===== config.mk =====
export PLATFORM = ihp-sg13g2
export DESIGN_NAME = regfile_wb_arbiter_flat
export DESIGN_NICKNAME = d
export VERILOG_FILES = /design/src/rtl/regfile_wb_arbiter_if.sv /design/src/rtl/regfile_wb_arbiter.sv /design/src/flat_wrapper.sv
export SDC_FILE = /design/constraint.sdc
export NUM_CORES = 1
export LEC_CHECK = 0
export BUFFER_PORTS_ARGS = -buffer_cell sg13g2_buf_4
export CORE_MARGIN = 25
export CORE_UTILIZATION = 45
export CTS_CLUSTER_SIZE = 6
export DETAILED_ROUTE_END_ITERATION = 16
export PLACE_DENSITY = 0.81
export SLEW_MARGIN = 10
export SYNTH_ARGS = -nofsm -noshare
export SYNTH_HDL_FRONTEND = slang
export SYNTH_SLANG_ARGS = --single-unit
export TNS_END_PERCENT = 10

===== constraint.sdc =====
create_clock -name clk_i -period 2.41 [get_ports clk_i]
set_clock_uncertainty 0.15 [all_clocks]
set_input_delay 0.3615 -clock clk_i [delete_from_list [all_inputs] [get_ports clk_i]]
set_output_delay 0.3615 -clock clk_i [all_outputs]
set_load 0.005 [all_outputs]

===== src/rtl/regfile_wb_arbiter_if.sv =====
//------------------------------------------------------------------------------
// Module  : regfile_wb_arbiter_if
// Brief   : Writeback requester handshakes plus the register-file write port.
// Revision: 1.0 - initial release
//------------------------------------------------------------------------------
`default_nettype none

interface regfile_wb_arbiter_if;
    logic        a_valid;
    logic [4:0]  a_addr;
    logic [31:0] a_data;
    logic        a_ready;
    logic        b_valid;
    logic [4:0]  b_addr;
    logic [31:0] b_data;
    logic        b_ready;
    logic        rf_en;
    logic [4:0]  rf_addr;
    logic [31:0] rf_data;

    modport master (
        output a_valid, a_addr, a_data, b_valid, b_addr, b_data,
        input  a_ready, b_ready, rf_en, rf_addr, rf_data
    );

    modport slave (
        input  a_valid, a_addr, a_data, b_valid, b_addr, b_data,
        output a_ready, b_ready, rf_en, rf_addr, rf_data
    );
endinterface

`default_nettype wire


===== src/rtl/regfile_wb_arbiter.sv =====
//------------------------------------------------------------------------------
// Module  : regfile_wb_arbiter
// Brief   : Zero-fills registers 1..31 after reset, then round-robin shares the
//           register-file write port between the ALU (A) and load unit (B).
// Revision: 1.0 - initial release
//------------------------------------------------------------------------------
`default_nettype none

module regfile_wb_arbiter #(
    parameter bit CLEAR_ON_RESET = 1'b1,
    parameter int STALL_W        = 16
) (
    input  wire logic               clk_i,
    input  wire logic               reset_i,
    regfile_wb_arbiter_if.slave     bus,
    output logic                    init_done_o,
    output logic [STALL_W-1:0]      stall_cnt_o
);

    typedef enum logic [0:0] {
        ST_CLEAR = 1'b0,
        ST_RUN   = 1'b1
    } state_e;

    localparam state_e c_RESET_STATE = CLEAR_ON_RESET ? ST_CLEAR : ST_RUN;
    localparam logic [STALL_W-1:0] c_STALL_ONE = {{(STALL_W-1){1'b0}}, 1'b1};

    state_e               state_q, state_d;
    logic [4:0]           clr_ptr_q, clr_ptr_d;
    logic                 prio_q, prio_d;
    logic [STALL_W-1:0]   stall_q, stall_d;
    logic                 w_grant_a;
    logic                 w_grant_b;

    always_ff @(posedge clk_i) begin
        if (reset_i) begin
            state_q   <= c_RESET_STATE;
            clr_ptr_q <= 5'd1;
            prio_q    <= 1'b0;
            stall_q   <= '0;
        end else begin
            state_q   <= state_d;
            clr_ptr_q <= clr_ptr_d;
            prio_q    <= prio_d;
            stall_q   <= stall_d;
        end
    end

    always_comb begin
        state_d     = state_q;
        clr_ptr_d   = clr_ptr_q;
        prio_d      = prio_q;
        stall_d     = stall_q;
        w_grant_a   = 1'b0;
        w_grant_b   = 1'b0;
        bus.rf_en   = 1'b0;
        bus.rf_addr = 5'd0;
        bus.rf_data = 32'd0;
        bus.a_ready = 1'b0;
        bus.b_ready = 1'b0;
        init_done_o = 1'b0;

        // Everything stays quiet while reset is held so no request slips through.
        if (!reset_i) begin
            case (state_q)
                ST_CLEAR: begin
                    bus.rf_en   = 1'b1;
                    bus.rf_addr = clr_ptr_q;
                    clr_ptr_d   = clr_ptr_q + 5'd1;
                    if (clr_ptr_q == 5'd31) begin
                        state_d = ST_RUN;
                    end
                end
                ST_RUN: begin
                    init_done_o = 1'b1;
                    w_grant_a   = bus.a_valid && (!bus.b_valid || !prio_q);
                    w_grant_b   = bus.b_valid && !w_grant_a;
                    if (w_grant_a) begin
                        bus.a_ready = 1'b1;
                        bus.rf_addr = bus.a_addr;
                        bus.rf_data = bus.a_data;
                        bus.rf_en   = (bus.a_addr != 5'd0);
                    end else if (w_grant_b) begin
                        bus.b_ready = 1'b1;
                        bus.rf_addr = bus.b_addr;
                        bus.rf_data = bus.b_data;
                        bus.rf_en   = (bus.b_addr != 5'd0);
                    end
                    // The loser of a contested cycle gets priority next time.
                    if (bus.a_valid && bus.b_valid) begin
                        prio_d = w_grant_a;
                    end
                    if (((bus.a_valid && !w_grant_a) || (bus.b_valid && !w_grant_b))
                        && (stall_q != {STALL_W{1'b1}})) begin
                        stall_d = stall_q + c_STALL_ONE;
                    end
                end
                default: state_d = c_RESET_STATE;
            endcase
        end
    end

    assign stall_cnt_o = reset_i ? '0 : stall_q;

endmodule

`default_nettype wire


===== src/flat_wrapper.sv =====
// flat-port wrapper written by rule: the top's interface ports become plain ports
module regfile_wb_arbiter_flat 
#(
    parameter bit CLEAR_ON_RESET = 1'b1,
    parameter int STALL_W        = 16
)
  (clk_i, reset_i, init_done_o, stall_cnt_o, bus_a_valid, bus_a_addr, bus_a_data, bus_b_valid, bus_b_addr, bus_b_data, bus_a_ready, bus_b_ready, bus_rf_en, bus_rf_addr, bus_rf_data);
  regfile_wb_arbiter_if bus_i ();
  input  wire logic clk_i;
  input  wire logic reset_i;
  output logic init_done_o;
  output logic [STALL_W-1:0] stall_cnt_o;
  input wire logic [$bits(bus_i.a_valid)-1:0] bus_a_valid;
  input wire logic [$bits(bus_i.a_addr)-1:0] bus_a_addr;
  input wire logic [$bits(bus_i.a_data)-1:0] bus_a_data;
  input wire logic [$bits(bus_i.b_valid)-1:0] bus_b_valid;
  input wire logic [$bits(bus_i.b_addr)-1:0] bus_b_addr;
  input wire logic [$bits(bus_i.b_data)-1:0] bus_b_data;
  output wire logic [$bits(bus_i.a_ready)-1:0] bus_a_ready;
  output wire logic [$bits(bus_i.b_ready)-1:0] bus_b_ready;
  output wire logic [$bits(bus_i.rf_en)-1:0] bus_rf_en;
  output wire logic [$bits(bus_i.rf_addr)-1:0] bus_rf_addr;
  output wire logic [$bits(bus_i.rf_data)-1:0] bus_rf_data;
  assign bus_i.a_valid = bus_a_valid;
  assign bus_i.a_addr = bus_a_addr;
  assign bus_i.a_data = bus_a_data;
  assign bus_i.b_valid = bus_b_valid;
  assign bus_i.b_addr = bus_b_addr;
  assign bus_i.b_data = bus_b_data;
  assign bus_a_ready = bus_i.a_ready;
  assign bus_b_ready = bus_i.b_ready;
  assign bus_rf_en = bus_i.rf_en;
  assign bus_rf_addr = bus_i.rf_addr;
  assign bus_rf_data = bus_i.rf_data;
  regfile_wb_arbiter #(.CLEAR_ON_RESET(CLEAR_ON_RESET), .STALL_W(STALL_W)) u_core (.clk_i(clk_i), .reset_i(reset_i), .bus(bus_i), .init_done_o(init_done_o), .stall_cnt_o(stall_cnt_o));
endmodule

==> summary.md, run 1 <==
| Metric | Value |
|---|---|
| Via count | `2448` |
| Peak fanout along the critical path | `8` |
| Worst R2R End | `u_core.stall_q[1]` |
| Outcome | `finished, final reports clean` |
| Metal2 GRT Util | `21.6%` |
| Finished Core Util | `78.2%` |
| Slew Viols, Final | `0` |
| Internal power | `676 µW` |
| Measured slew at the worst slew-check pin | `0.444 ns` |
| Worst Hold Depth | `2` |
| Die Wd | `138 µm` |
| Post-Route WL | `11.7 mm` |
| First-pass GRT wire length | `17.8 mm` |
| Final Cell Area | `5710 µm²` |
| CP endpoint kind | `output port` |
| Max-fanout violation count | `0` |
| Drt wl/cell | `25.3 µm` |
| Setup TNS | `0 ns` |
| Starting Density | `48.0%` |
| Sequential share of the synthesized area | `32.1%` |
| DP Worst Slack | `0.534 ns` |
| Final #Nets | `542` |
| Clk Latency, worst-skew pair | `0.19 ns` |
| Post-CTS Resized | `0` |
| Syn avg cell area | `11.9 µm²` |
| Tightest Hold Check Type | `register to register` |
| CTS tree | `built` |
| Grt Metal3 use | `12.3%` |
| Vias per std cell | `5.29` |
| Rel. slew slack | `82.3%` |
| Critical Path AT | `1.43 ns` |
| Kind of critical path | `register to output port` |
| Core Area | `7300 µm²` |
| Final period util | `80.4%` |
| Fmax | `516 MHz` |
| H-tree Lvls | `2` |
| Number of max-cap violations | `0` |
| Cell Pwr Density | `140 nW/µm²` |
| Chip Height | `138 µm` |
| CP Launch Type | `register` |
| Vias in the first global route | `2433` |
| Detailed Place HPWL | `10.5 mm` |
| CTS buffer count | `5` |
| Std-Cell Rows | `22` |
| IO Pins | `135` |
| Port bufs | `134` |
| Tapcells | `0` |
| First DRT Iteration DRCs | `134` |
| Syn-to-layout area delta | `62.8%` |
| CTS Root Cell | `buf_4` |
| DRC Markers | `0` |
| Grt ovf | `0` |
| Post-synth cell types | `29` |
| # setup viols final | `0` |
| Die area | `19100 µm²` |
| Pin count of the biggest net entering global routing | `9` |
| Max Root-Sink Buffers | `2` |
| Worst Slack Setup Final | `0.473 ns` |
| Hold Path Origin | `u_core.stall_q[12]` |
| Share of cells above drive strength 1 | `30.9%` |
| Synth Instances | `296` |
| R2r setup slk | `0.85 ns` |
| CTS clk-pin slew, worst paths | `0.04 ns` |
| Clock sink count | `23` |
| Comb power frac | `14.5%` |
| Clk pwr share | `19.9%` |
| DP Area | `5640 µm²` |
| Switching Fraction | `15.7%` |
| Worst r2r src | `u_core.stall_q[2]` |
| Hold path endpoint | `u_core.stall_q[12]` |
| Peak VDD IR | `4.20 mV` |
| Hold Violations, Final | `0` |
| Synthesized area | `3510 µm²` |
| P_sw | `126 µW` |
| Diodes inserted | `0` |
| Seq pwr share | `65.5%` |
| GRT Total Usage | `8.21%` |
| Unrepaired setup endpoints after global routing | `false` |
| Drt pass-1 iters | `4` |
| Initial antenna violation count | `0` |
| Hold Buf Count CTS | `0` |
| Number of synthesized register bits | `23` |
| Gpl congestion | `0.655` |
| Post-route ant nets | `0` |
| Metal4 usage | `0%` |
| Layer with the highest usage | `Metal2` |
| Postcts setup bufs | `0` |
| Fin crit period | `1.94 ns` |
| YS warnings | `1` |
| Req. time, crit path | `1.90 ns` |
| Leak | `0.143 µW` |
| R2R cell count | `4` |
[logic make-up (layout without fill, tap and decap cells)]
group / after synthesis / count (layout) / share of synthesized area [%]
mux: 8 / 8 / 4.14
xor+xnor: 5 / 5 / 2.07
other cells: 1 / 23 / 0.207
flops: 23 / 23 / 32.1
simple gates: 143 / 143 / 36.0
buf+inv: 60 / 205 / 10.7
compound gates: 56 / 56 / 14.7
[through the flow]
step           hold WS [ns]  instances  power [µW]
3_5_place_dp          0.177        457         648
2_1_floorplan         0.141        318         566
3_3_place_gp          0.176        457         645
5_1_grt               0.199        463         831
6_report              0.190        463         802
4_1_cts               0.189        463         804
[flip-flops by register name, summed over array words and instances, names as in the netlist]
register / cells
u_core.state_q: 1
u_core.stall_q: 16
u_core.prio_q: 1
u_core.clr_ptr_q: 5
[layout by cell type, fill, tap and decap left out, types with 9 or more instances in the layout]
master    count
buf_4       139
nand2_1      44
inv_1        43
o21ai_1      40
nor2_1       27
dfrbpq_1     23
tiehi        23
buf_1        22
nor3_1       18
a21oi_1      14
nor2b_1      13
nand3_1       9
[worst max-delay path, stage by stage, from the launching register on]
cell and delay [ns]:
dfrbpq_1 0.23, inv_1 0.14, nor2_1 0.12, nand3_1 0.16, buf_1 0.16, buf_1 0.16, o21ai_1 0.13, buf_4 0.12
[synth_stat cells (all sizes together)]
master	n	area share (%)
a21o	1	0.36
a21oi	14	3.6
a221oi	1	0.41
and2	1	0.26
and3	5	1.8
and4	1	0.41
buf	18	4.2
dfrbpq	23	32
inv	42	6.5
mux2	8	4.1
nand2	44	9.1
nand2b	3	0.78
nand3	9	2.3
nand3b	2	0.72
nand4	7	2.2
nor2	27	5.6
nor2b	13	3.4
nor3	20	5.6
nor4	4	1.6
o21ai	40	10
or2	2	0.52
or3	4	1.4
or4	1	0.41
tiehi	1	0.21
xnor2	2	0.83
xor2	3	1.2
[power by group through the flow]
stage	clock network (µW)	registers, µW	logic, µW
2_1_floorplan	0	531	34.7
3_3_place_gp	0	532	113
3_5_place_dp	0	532	116
4_1_cts	162	526	116
5_1_grt	178	525	128
6_report	160	526	117
[per-layer routing]
metal   routed length, µm  part of all wire [%]  vias to the layer above
Metal3               4820                    41                       47
Metal4                143                   1.2                        6
Metal2               6680                    57                     1097
Metal5                 61                  0.52                        -
Metal1                  -                     -                     1298
[cell type report]
class	instances	area [µm²]
Fill cell	366	1590
Clock inverter	1	5.44
Inverter	42	229
Timing Repair Buffer	157	2110
Tie cell	23	167
Sequential cell	23	1130
Multi-Input combinational cell	212	2000
Clock buffer	5	72.6
[worst max-delay path by stage]
stage,startpoint,end,slack [ns],depth (start not counted)
6_report,u_core.state_q,bus_rf_data[29],0.47,7
4_1_cts,u_core.state_q,bus_rf_data[29],0.46,7
3_5_place_dp,bus_b_valid,bus_rf_data[29],0.53,8
2_1_floorplan,reset_i,bus_rf_data[22],0.84,6
3_3_place_gp,bus_b_valid,bus_rf_data[24],0.60,8
5_1_grt,u_core.state_q,bus_rf_data[29],0.26,7
Note: power is estimated with default switching activity, not from simulation.
==> run 2, diff against run 1 <==
- CORE_UTILIZATION: 45 -> 42
- PLACE_DENSITY: 0.81 -> 0.79
- clock period: 2.41 -> 1.65 ns (I/O delays scaled with it)
==> summary.md, run 2 (synthesis results as in run 1) <==
| Metric | Value |
|---|---|
| Chip Height | `141 µm (was 138 µm)` |
| Critical Path AT | `1.09 ns (was 1.43 ns)` |
| Setup TNS | `0 ns (unchanged)` |
| Grt ovf | `0 (unchanged)` |
| Initial antenna violation count | `0 (unchanged)` |
| Clk Latency, worst-skew pair | `0.19 ns (about the same)` |
| Final period util | `90.3%` |
| Metal3 wire len | `5.72 mm (was 4.82 mm)` |
| Post-Route WL | `11.9 mm (was 11.7 mm)` |
| Tapcells | `0 (unchanged)` |
| Via count | `2471 (was 2448)` |
| IO Pins | `135 (unchanged)` |
| R2r setup slk | `0.31 ns (was 0.85 ns)` |
| Leak | `0.177 µW (was 0.143 µW)` |
| # setup viols final | `0 (unchanged)` |
| Peak fanout along the critical path | `8 (unchanged)` |
| Detailed Place HPWL | `10.7 mm (was 10.5 mm)` |
| Drt pass-1 iters | `4 (unchanged)` |
| Metal4 usage | `0% (unchanged)` |
| Biggest regs | `u_core.stall_q (16), u_core.clr_ptr_q (5) (unchanged)` |
| Syn-to-layout area delta | `65.6% (was 62.8%)` |
| Core Area | `7890 µm² (was 7300 µm²)` |
| CTS tree | `built (unchanged)` |
| Max Root-Sink Buffers | `2 (unchanged)` |
| Hold Violations, Final | `0 (unchanged)` |
| Number of max-cap violations | `0 (unchanged)` |
| CTS Root Cell | `buf_4 (unchanged)` |
| Vias in the first global route | `2475 (was 2433)` |
| Commonest non-fill, non-tap cells in the layout | `143 x buf_4, 43 x inv_1, 43 x nand2_1, 40 x o21ai_1, 27 x nor2_1 (was 139 x buf_4, 44 x nand2_1, 43 x inv_1, 40 x o21ai_1, 27 x nor2_1)` |
| Port bufs | `134 (unchanged)` |
| Metal4 routed WL | `178 µm (was 143 µm)` |
| Outcome | `finished, final reports clean (unchanged)` |
| Cell Pwr Density | `202 nW/µm² (was 140 nW/µm²)` |
| Fmax | `671 MHz` |
| Final #Nets | `549 (was 542)` |
| Clock sink count | `23 (unchanged)` |
| Unrepaired setup endpoints after global routing | `false (unchanged)` |
| Die area | `20000 µm² (was 19100 µm²)` |
| Grt Metal3 use | `13.2% (was 12.3%)` |
| GRT Total Usage | `7.94% (was 8.21%)` |
| Starting Density | `44.5% (was 48.0%)` |
| Hold Buf Count CTS | `0 (unchanged)` |
| DRC Markers | `0 (unchanged)` |
| Std-Cell Rows | `23 (was 22)` |
| Drt wl/cell | `25.3 µm (about the same)` |
| H-tree Lvls | `2 (unchanged)` |
| Post-route ant nets | `0 (unchanged)` |
| Max-fanout violation count | `0 (unchanged)` |
| First-pass GRT wire length | `17.4 mm (was 17.8 mm)` |
| First DRT Iteration DRCs | `151 (was 134)` |
| Rel. slew slack | `85.2% (was 82.3%)` |
| Gpl congestion | `0.649 (was 0.655)` |
| CP Launch Type | `register (unchanged)` |
| Slew Viols, Final | `0 (unchanged)` |
| Metal2 WL | `6.01 mm (was 6.68 mm)` |
| Layer with the highest usage | `Metal2 (unchanged)` |
| Diodes inserted | `0 (unchanged)` |
| Pin count of the biggest net entering global routing | `9 (unchanged)` |
| Peak VDD IR | `3.83 mV (was 4.20 mV)` |
| Fillcell total | `383 (was 366)` |
| Tightest Hold Check Type | `input port to register (was register to register)` |
| Fin crit period | `1.49 ns` |
| Most common cell after layout, fill and taps aside | `buf_4 (unchanged)` |
| Req. time, crit path | `1.25 ns (was 1.90 ns)` |
| Most flop-heavy register | `u_core.stall_q (unchanged)` |
| CTS buffer count | `5 (unchanged)` |
| Share of cells above drive strength 1 | `32.8% (was 30.9%)` |
| Die Wd | `141 µm (was 138 µm)` |
| Measured slew at the worst slew-check pin | `0.372 ns (was 0.444 ns)` |
| CTS clk-pin slew, worst paths | `0.04 ns (about the same)` |
| Kind of critical path | `register to output port (unchanged)` |
| Pwr Total | `1170 µW (was 802 µW)` |
| Metal2 GRT Util | `19.2% (was 21.6%)` |
| Vias per std cell | `5.26 (was 5.29)` |
| CP endpoint kind | `output port (unchanged)` |
| Max FFs per register | `16 (unchanged)` |
-- run 2: power breakdown --
group          total, µW  internal (µW)  switching, µW
combinational        170            113           56.9
sequential           769            762           6.79
clock                236            114            122
total               1170            988            186
-- run 2: what timing repair did --
| item | CTS | global route |
|---|---|---|
| setup buffers | 0 | 1 |
| setup endpoints to repair | 12 | 31 |
| pin swaps | 1 | 1 |
| resized for setup | 2 | 2 |
| gates cloned | 0 | 0 |
-- run 2: per-layer routing --
layer   vias to the layer above  share of wire (%)
Metal5                        -                  0
Metal4                        0                1.5
Metal2                     1112                 50
Metal1                     1315                  -
Metal3                       44                 48
-- run 2: critical path, cell delays in order (launching register included) --
cell and delay, ns:
dfrbpq_2 0.22, inv_1 0.05, nor2_1 0.10, nand3_1 0.10, buf_4 0.10, buf_4 0.10, o21ai_1 0.11, buf_4 0.13
-- run 2: per-stage QoR --
step	util [%]	instance area [µm²]	cells	setup WS, ns	hold slack, ns
floorplan	-	3670	318	0.308	0.141
global placement	72.3	5710	463	0.127	0.174
detailed placement	72.3	5710	463	0.0633	0.180
CTS	73.4	5790	469	0.0366	0.182
global route	73.7	5810	470	0.0509	0.199
finish	73.7	5810	470	0.159	0.189
-- run 2: final timing paths --
path / from / end / cells past startpoint
setup / recovery: u_core.state_q / bus_rf_data[10] / 7
hold / removal: reset_i / u_core.stall_q[0] / 3
setup reg to reg: u_core.stall_q[12] / u_core.stall_q[3] / 5
hold reg to reg: u_core.stall_q[12] / u_core.stall_q[12] / 2
-- run 2: final cells by class --
class | instances | area [µm²] | area share (%)
clock buffer | 5 | 72.6 | 1.25
timing repair buffer | 164 | 2200 | 37.9
inverter | 42 | 229 | 3.93
sequential | 23 | 1130 | 19.4
clock inverter | 1 | 5.44 | 0.0937
tie | 23 | 167 | 2.87
multi-input combinational | 212 | 2010 | 34.6
